==> src/rtl/can_error_scheduler_pkg.sv <==
// rtl/can_error_scheduler_pkg.sv - shared types and fault-confinement constants for the CAN error scheduler
package can_error_scheduler_pkg;

   typedef enum logic [1:0] {IDLE, START, WAIT} sched_state_t;
   typedef enum logic [1:0] {ACTIVE, PASSIVE, BUSOFF} err_state_t;

   localparam logic [9:0] TEC_INC     = 10'd8;
   localparam logic [8:0] PASSIVE_LIM = 9'd127;
   localparam logic [8:0] BUSOFF_LIM  = 9'd256;
   localparam logic [7:0] REC_RESTORE = 8'd119;
   localparam logic [3:0] RECOV_BITS  = 4'd11;
   localparam logic [7:0] RECOV_RUNS  = 8'd128;

endpackage

==> src/rtl/can_error_scheduler_if.sv <==
// rtl/can_error_scheduler_if.sv - checker/generator-side signal bundle of the CAN error scheduler
interface can_error_scheduler_if;
   import can_error_scheduler_pkg::*;

   logic       err_bit, err_stuff, err_crc, err_form, err_ack;
   logic       tx_mode, tx_ok, rx_ok, ovrld_req, gen_done_n, RX;
   logic       start_n, passive_flag, busy, gen_timeout;
   err_state_t err_state;
   logic [8:0] tec;
   logic [7:0] rec;

   modport master (
      output err_bit, err_stuff, err_crc, err_form, err_ack,
      output tx_mode, tx_ok, rx_ok, ovrld_req, gen_done_n, RX,
      input  start_n, passive_flag, busy, gen_timeout, err_state, tec, rec
   );

   modport slave (
      input  err_bit, err_stuff, err_crc, err_form, err_ack,
      input  tx_mode, tx_ok, rx_ok, ovrld_req, gen_done_n, RX,
      output start_n, passive_flag, busy, gen_timeout, err_state, tec, rec
   );

endinterface

==> src/rtl/can_error_scheduler_fault_counters.sv <==
// rtl/can_error_scheduler_fault_counters.sv - TEC/REC fault confinement with bus-off recovery
module can_fault_counters
   import can_error_scheduler_pkg::*;
(
   input  logic       clk,
   input  logic       reset,
   input  logic       err_evt,
   input  logic       tx_mode,
   input  logic       tx_ok,
   input  logic       rx_ok,
   input  logic       rx,
   output logic [8:0] tec,
   output logic [7:0] rec,
   output err_state_t err_state
);

   logic [8:0] tec_nxt;
   logic [7:0] rec_nxt;
   logic [9:0] tec_sum;
   logic [3:0] bit_cnt, bit_nxt;
   logic [7:0] run_cnt, run_nxt;
   err_state_t state_nxt;

   always_comb begin
      tec_sum = {1'b0, tec} + TEC_INC;
      tec_nxt = tec;
      rec_nxt = rec;
      bit_nxt = bit_cnt;
      run_nxt = run_cnt;
      if (err_state == BUSOFF) begin
         // counters frozen; only recessive runs on the bus move us towards recovery
         if (!rx) begin
            bit_nxt = '0;
         end else if (bit_cnt + 4'd1 == RECOV_BITS) begin
            bit_nxt = '0;
            if (run_cnt + 8'd1 == RECOV_RUNS) begin
               run_nxt = '0;
               tec_nxt = '0;
               rec_nxt = '0;
            end else begin
               run_nxt = run_cnt + 8'd1;
            end
         end else begin
            bit_nxt = bit_cnt + 4'd1;
         end
      end else begin
         bit_nxt = '0;
         run_nxt = '0;
         if (err_evt) begin
            if (tx_mode)
               tec_nxt = (tec_sum > {1'b0, BUSOFF_LIM}) ? BUSOFF_LIM : tec_sum[8:0];
            else if (rec != 8'hff)
               rec_nxt = rec + 8'd1;
         end else begin
            if (tx_ok && tec != '0)
               tec_nxt = tec - 9'd1;
            if (rx_ok) begin
               if (rec > PASSIVE_LIM[7:0])
                  rec_nxt = REC_RESTORE;
               else if (rec != '0)
                  rec_nxt = rec - 8'd1;
            end
         end
      end
      if (tec_nxt >= BUSOFF_LIM)
         state_nxt = BUSOFF;
      else if (tec_nxt > PASSIVE_LIM || rec_nxt > PASSIVE_LIM[7:0])
         state_nxt = PASSIVE;
      else
         state_nxt = ACTIVE;
   end

   always_ff @(posedge clk or posedge reset) begin
      if (reset) begin
         tec       <= '0;
         rec       <= '0;
         bit_cnt   <= '0;
         run_cnt   <= '0;
         err_state <= ACTIVE;
      end else begin
         tec       <= tec_nxt;
         rec       <= rec_nxt;
         bit_cnt   <= bit_nxt;
         run_cnt   <= run_nxt;
         err_state <= state_nxt;
      end
   end

endmodule

==> src/rtl/can_error_scheduler.sv <==
// rtl/can_error_scheduler.sv - arbitrates error/overload requests onto the flag generator start strobe
module can_error_scheduler
   import can_error_scheduler_pkg::*;
#(
   parameter int TIMEOUT_BITS = 63,
   parameter int MAX_OVRLD    = 2
) (
   input  logic SP,
   input  logic reset,
   can_error_scheduler_if.slave bus
);

   localparam logic [6:0] TIMER_LAST = 7'(TIMEOUT_BITS - 1);
   localparam logic [3:0] OVRLD_LIM  = 4'(MAX_OVRLD);

   sched_state_t state, state_nxt;
   err_state_t   err_state;
   logic [8:0]   tec;
   logic [7:0]   rec;
   logic [6:0]   timer;
   logic [3:0]   ovrld_cnt, cnt_base;
   logic         err_evt, busoff, err_req, ok_clr, start_err, start_ovl, timed_out;
   logic         pending, passive_q, timeout_q;

   can_fault_counters u_counters (
      .clk       (SP),
      .reset     (reset),
      .err_evt   (err_evt),
      .tx_mode   (bus.tx_mode),
      .tx_ok     (bus.tx_ok),
      .rx_ok     (bus.rx_ok),
      .rx        (bus.RX),
      .tec       (tec),
      .rec       (rec),
      .err_state (err_state)
   );

   always_comb begin
      err_evt   = |{bus.err_bit, bus.err_stuff, bus.err_crc, bus.err_form, bus.err_ack};
      busoff    = (err_state == BUSOFF);
      err_req   = err_evt && !busoff;
      ok_clr    = !busoff && (err_evt || bus.tx_ok || bus.rx_ok);
      cnt_base  = ok_clr ? '0 : ovrld_cnt;
      // an error in the same IDLE cycle always pre-empts overload
      start_err = (state == IDLE) && err_req;
      start_ovl = (state == IDLE) && !err_req && !busoff &&
                  (bus.ovrld_req || pending) && (cnt_base < OVRLD_LIM);
      timed_out = (state == WAIT) && bus.gen_done_n && (timer == TIMER_LAST);
   end

   always_ff @(posedge SP or posedge reset) begin
      if (reset) state <= IDLE;
      else       state <= state_nxt;
   end

   always_comb begin
      state_nxt = state;
      case (state)
         IDLE:    if (start_err || start_ovl) state_nxt = START;
         START:   state_nxt = WAIT;
         WAIT:    if (!bus.gen_done_n || timed_out) state_nxt = IDLE;
         default: state_nxt = IDLE;
      endcase
   end

   always_comb begin
      bus.start_n = (state != START);
      bus.busy    = (state != IDLE);
   end

   always_ff @(posedge SP or posedge reset) begin
      if (reset) begin
         passive_q <= 1'b0;
         ovrld_cnt <= '0;
         pending   <= 1'b0;
         timer     <= '0;
         timeout_q <= 1'b0;
      end else begin
         if (start_err) begin
            passive_q <= (err_state == PASSIVE);
            ovrld_cnt <= '0;
         end else if (start_ovl) begin
            ovrld_cnt <= cnt_base + 4'd1;
         end else begin
            ovrld_cnt <= cnt_base;
         end
         if (state == IDLE)
            pending <= 1'b0;
         else if (bus.ovrld_req && !busoff)
            pending <= 1'b1;
         if (state == START)
            timer <= '0;
         else if (state == WAIT)
            timer <= timer + 7'd1;
         if (timed_out)
            timeout_q <= 1'b1;
      end
   end

   assign bus.passive_flag = passive_q;
   assign bus.gen_timeout  = timeout_q;
   assign bus.err_state    = err_state;
   assign bus.tec          = tec;
   assign bus.rec          = rec;

endmodule

==> src/flat_wrapper.sv <==
// flat-port wrapper written by rule: the top's interface ports become plain ports
module can_error_scheduler_flat import can_error_scheduler_pkg::*;
#(
   parameter int TIMEOUT_BITS = 63,
   parameter int MAX_OVRLD    = 2
)
  (SP, reset, bus_err_bit, bus_err_stuff, bus_err_crc, bus_err_form, bus_err_ack, bus_tx_mode, bus_tx_ok, bus_rx_ok, bus_ovrld_req, bus_gen_done_n, bus_RX, bus_start_n, bus_passive_flag, bus_busy, bus_gen_timeout, bus_err_state, bus_tec, bus_rec);
  can_error_scheduler_if bus_i ();
  input  logic SP;
  input  logic reset;
  input wire logic [$bits(bus_i.err_bit)-1:0] bus_err_bit;
  input wire logic [$bits(bus_i.err_stuff)-1:0] bus_err_stuff;
  input wire logic [$bits(bus_i.err_crc)-1:0] bus_err_crc;
  input wire logic [$bits(bus_i.err_form)-1:0] bus_err_form;
  input wire logic [$bits(bus_i.err_ack)-1:0] bus_err_ack;
  input wire logic [$bits(bus_i.tx_mode)-1:0] bus_tx_mode;
  input wire logic [$bits(bus_i.tx_ok)-1:0] bus_tx_ok;
  input wire logic [$bits(bus_i.rx_ok)-1:0] bus_rx_ok;
  input wire logic [$bits(bus_i.ovrld_req)-1:0] bus_ovrld_req;
  input wire logic [$bits(bus_i.gen_done_n)-1:0] bus_gen_done_n;
  input wire logic [$bits(bus_i.RX)-1:0] bus_RX;
  output wire logic [$bits(bus_i.start_n)-1:0] bus_start_n;
  output wire logic [$bits(bus_i.passive_flag)-1:0] bus_passive_flag;
  output wire logic [$bits(bus_i.busy)-1:0] bus_busy;
  output wire logic [$bits(bus_i.gen_timeout)-1:0] bus_gen_timeout;
  output wire logic [$bits(bus_i.err_state)-1:0] bus_err_state;
  output wire logic [$bits(bus_i.tec)-1:0] bus_tec;
  output wire logic [$bits(bus_i.rec)-1:0] bus_rec;
  assign bus_i.err_bit = bus_err_bit;
  assign bus_i.err_stuff = bus_err_stuff;
  assign bus_i.err_crc = bus_err_crc;
  assign bus_i.err_form = bus_err_form;
  assign bus_i.err_ack = bus_err_ack;
  assign bus_i.tx_mode = bus_tx_mode;
  assign bus_i.tx_ok = bus_tx_ok;
  assign bus_i.rx_ok = bus_rx_ok;
  assign bus_i.ovrld_req = bus_ovrld_req;
  assign bus_i.gen_done_n = bus_gen_done_n;
  assign bus_i.RX = bus_RX;
  assign bus_start_n = bus_i.start_n;
  assign bus_passive_flag = bus_i.passive_flag;
  assign bus_busy = bus_i.busy;
  assign bus_gen_timeout = bus_i.gen_timeout;
  assign bus_err_state = bus_i.err_state;
  assign bus_tec = bus_i.tec;
  assign bus_rec = bus_i.rec;
  can_error_scheduler #(.TIMEOUT_BITS(TIMEOUT_BITS), .MAX_OVRLD(MAX_OVRLD)) u_core (.SP(SP), .reset(reset), .bus(bus_i));
endmodule
==> config.mk <==
export PLATFORM = ihp-sg13g2
export DESIGN_NAME = can_error_scheduler_flat
export DESIGN_NICKNAME = d
export VERILOG_FILES = /design/src/rtl/can_error_scheduler_pkg.sv /design/src/rtl/can_error_scheduler_if.sv /design/src/rtl/can_error_scheduler_fault_counters.sv /design/src/rtl/can_error_scheduler.sv /design/src/flat_wrapper.sv
export SDC_FILE = /design/constraint.sdc
export NUM_CORES = 1
export LEC_CHECK = 0
export ABC_AREA = 1
export BUFFER_PORTS_ARGS = -buffer_cell sg13g2_buf_2
export CAP_MARGIN = 20
export CORE_MARGIN = 20
export CORE_UTILIZATION = 58
export DETAILED_ROUTE_END_ITERATION = 16
export PLACE_DENSITY = 0.87
export SLEW_MARGIN = 15
export SYNTH_ARGS = -nofsm -noshare
export SYNTH_HDL_FRONTEND = slang
export SYNTH_SLANG_ARGS = --single-unit
==> constraint.sdc <==
create_clock -name SP -period 1.75 [get_ports SP]
set_input_delay 0.35 -clock SP [delete_from_list [all_inputs] [get_ports SP]]
set_output_delay 0.35 -clock SP [all_outputs]
set_load 0.05 [all_outputs]
==> metrics <==
status=finished, final reports clean; drt first pass iters=4; crit end category=flop; initial antenna violation count=0; clock root cell=buf_4; die area=0.0173 sq mm; Layout Nets=426; Starting Density=0.612; clock slew at reported path FFs=50 ps; DR WL Metal4=386 um; R2R cell count=7; CP max FO=7; worst setup path category=reg2reg; Avg Cell Area, Syn=13.6 sq um; GPL Wtd Cong=0.491; Pleak=184 nW; crit path launch type=flop; share of the synthesized area in the top cell type=0.464; Slew @ Worst Pin=283 ps; CTS resizes=0; Post-Syn Nets=370; synthesized area=0.00485 sq mm; hold_buf cts=0; # Max-Cap Violations=0; Synth area leader=dfrbpq_1; Synth Register Bits=46; largest net degree at the start of global routing=9; Core Footprint=0.00793 sq mm; pre-CTS setup slack=287 ps; top cells by count, synth=54 x inv_1, 53 x nand2_1, 46 x dfrbpq_1; vias in the first global route=~2500; WP data arrival=1440 ps; Setup-failing EPs final=0; routed length on Metal2=4.76 mm; placed instance count=402; vias per cell=6.18; WP data required=1840 ps; Crit. Startpoint=u_core.u_counters.err_state[1]; layout cell share with drive strength beyond 1=0.165; Post-CTS Repair Setup Buffers=0; Vias=2553; Max stage delay cell, worst path=dfrbpq_1; # diodes=0; RSZ-0062 raised after global routing=no; Final Hold Viols=0; fmax=0.739 GHz; DRC Markers=0; Congestion Overflow GR=0; gr usage total=0.0728; post-detail-place hpwl=6.97 mm; Final ANT Viol Nets=0; Clock Tree Buf Depth=2; Final TNS setup=0 ps; clock sink total=46; Tightest Hold Check Type=reg2reg; period utilization=0.773; Slew headroom=0.887; r2r startpoint=u_core.u_counters.err_state[1]; Worst Skew=4.41 ps; Synth warnings=1; Routed wire per std cell=21.5 um; largest cells by area after synthesis=dfrbpq_1 46%, nand2_1 7.9%, nor2_1 6.6%; clock latency on the worst-skew pair=230 ps; Most used DFF post-synth=dfrbpq_1; Initial DRC Count=158; final worst slack=397 ps; Distinct cells, synth=28; top sig layer=Metal5; row cnt=23; most frequent cell after synthesis=inv_1; Vert. Die Dim=131 um; IO Count=36; H-tree levels=3; CTS tree=done; Chip Width=131 um; TAP cells=0; first-pass GRT wire length=14.7 mm; worst flop-to-flop path endpoint=u_core.u_counters.rec[4]; PD cells=398 mW/mm^2; r2r setup slk=400 ps; worst stage delay on the critical path=270 ps; FILL cells=400; Mapped Cells=357; max-slew violation count=0; hold path depth=1; Metal3 wire length=3.68 mm; drt total wl=8.86 mm; Worst IR Drop VDD=about 3.6 mV; sequential fraction of the synthesis area=0.464; I/O Buffers=35; max-fanout violation count=0; end of the critical path=u_core.u_counters.rec[4]; CP cell instances=inv_2 -> nor2_2 -> inv_2 -> nor2_2 -> inv_4 -> buf_1 -> o21ai_1; clock buffer count from CTS=9; fin crit period=around 1400 ps; synth-to-layout area growth=10.9%; Non-Filler Instances=413
critical path: cells and delay by family (launching register included):
kind                   cells  cell delay [ps]
and+or+nand+nor            2              370
AOI/OAI and AO/OA          1              130
buffers and inverters      4              450
DFF                        1              270
cells by family after synthesis:
family,synth area share
and+or+nand+nor,0.332
buffers and inverters,0.0733
AOI/OAI and AO/OA,0.118
DFF,0.464
xor gates and xnor gates,0.0120
final cells by class:
type                    count  area, sq um  area share
clock inverters             2         10.9     0.00202
clock buffers               9          131      0.0243
multi-input cells         250         2240       0.417
inverters                  58          327      0.0607
flip-flops and latches     46         2250       0.419
repair buffers             48          415      0.0772
where the power goes:
part	internal, W	switching [W]	total [W]
Sequential	0.00146	0.0000313	0.00149
Clock	0.000193	0.000230	0.000423
Combinational	0.0000714	0.000160	0.000231
Total	0.00172	0.000421	0.00214
metrics by stage:
| stage | util | instance area (sq um) | total power, W | hold slack, ps |
|---|---|---|---|---|
| after floorplan | - | 4850 | 0.00166 | 258 |
| after global placement | 0.661 | 5240 | 0.00173 | 272 |
| after detailed placement | 0.661 | 5240 | 0.00174 | 274 |
| after CTS | 0.679 | 5380 | 0.00215 | 288 |
| after global routing | 0.679 | 5380 | 0.00222 | 287 |
| final | 0.679 | 5380 | 0.00214 | 284 |
state kept, by name (all words and copies together) (netlist names), 2 cells and up:
name / cells
u_core.ovrld_cnt: 4
u_core.state: 2
u_core.timer: 7
u_core.u_counters.bit_cnt: 4
u_core.u_counters.err_state: 2
u_core.u_counters.rec: 8
u_core.u_counters.run_cnt: 8
u_core.u_counters.tec: 8
routing by layer:
metal	GRT usage	vias to the layer above
Metal1	-	1312
Metal2	0.195	1145
Metal3	0.107	92
Metal4	0.000814	4
Metal5	0	-
how the worst min path moves through the flow:
stage / startpoint / endpoint
2_1_floorplan: u_core.u_counters.bit_cnt[0] / u_core.u_counters.bit_cnt[0]
4_1_cts: u_core.bus.gen_timeout / u_core.bus.gen_timeout
3_5_place_dp: u_core.bus.gen_timeout / u_core.bus.gen_timeout
3_3_place_gp: u_core.bus.gen_timeout / u_core.bus.gen_timeout
5_1_grt: bus_RX / u_core.u_counters.bit_cnt[2]
6_report: u_core.bus.gen_timeout / u_core.bus.gen_timeout
layout by cell type (no fill, tap or decap), types with 2 or more instances in the layout:
| cell | n |
|---|---|
| nor4_2 | 2 |
| nand3b_1 | 2 |
| a21oi_1 | 18 |
| nand2_1 | 53 |
| a21o_1 | 5 |
| nor3_2 | 5 |
| dfrbpq_1 | 46 |
| nor2b_1 | 10 |
| inv_2 | 3 |
| nor2_1 | 44 |
| nand4_1 | 5 |
| nand3_1 | 21 |
| a22oi_1 | 3 |
| nor2_2 | 7 |
| nor4_1 | 3 |
| buf_2 | 37 |
| buf_1 | 11 |
| inv_1 | 56 |
| xnor2_1 | 2 |
| nand2_2 | 3 |
| buf_4 | 9 |
| and2_1 | 3 |
| nor3_1 | 23 |
| o21ai_1 | 33 |
| nand2b_1 | 4 |
| xor2_1 | 2 |
No activity file was read; power rests on OpenSTA's default activity.
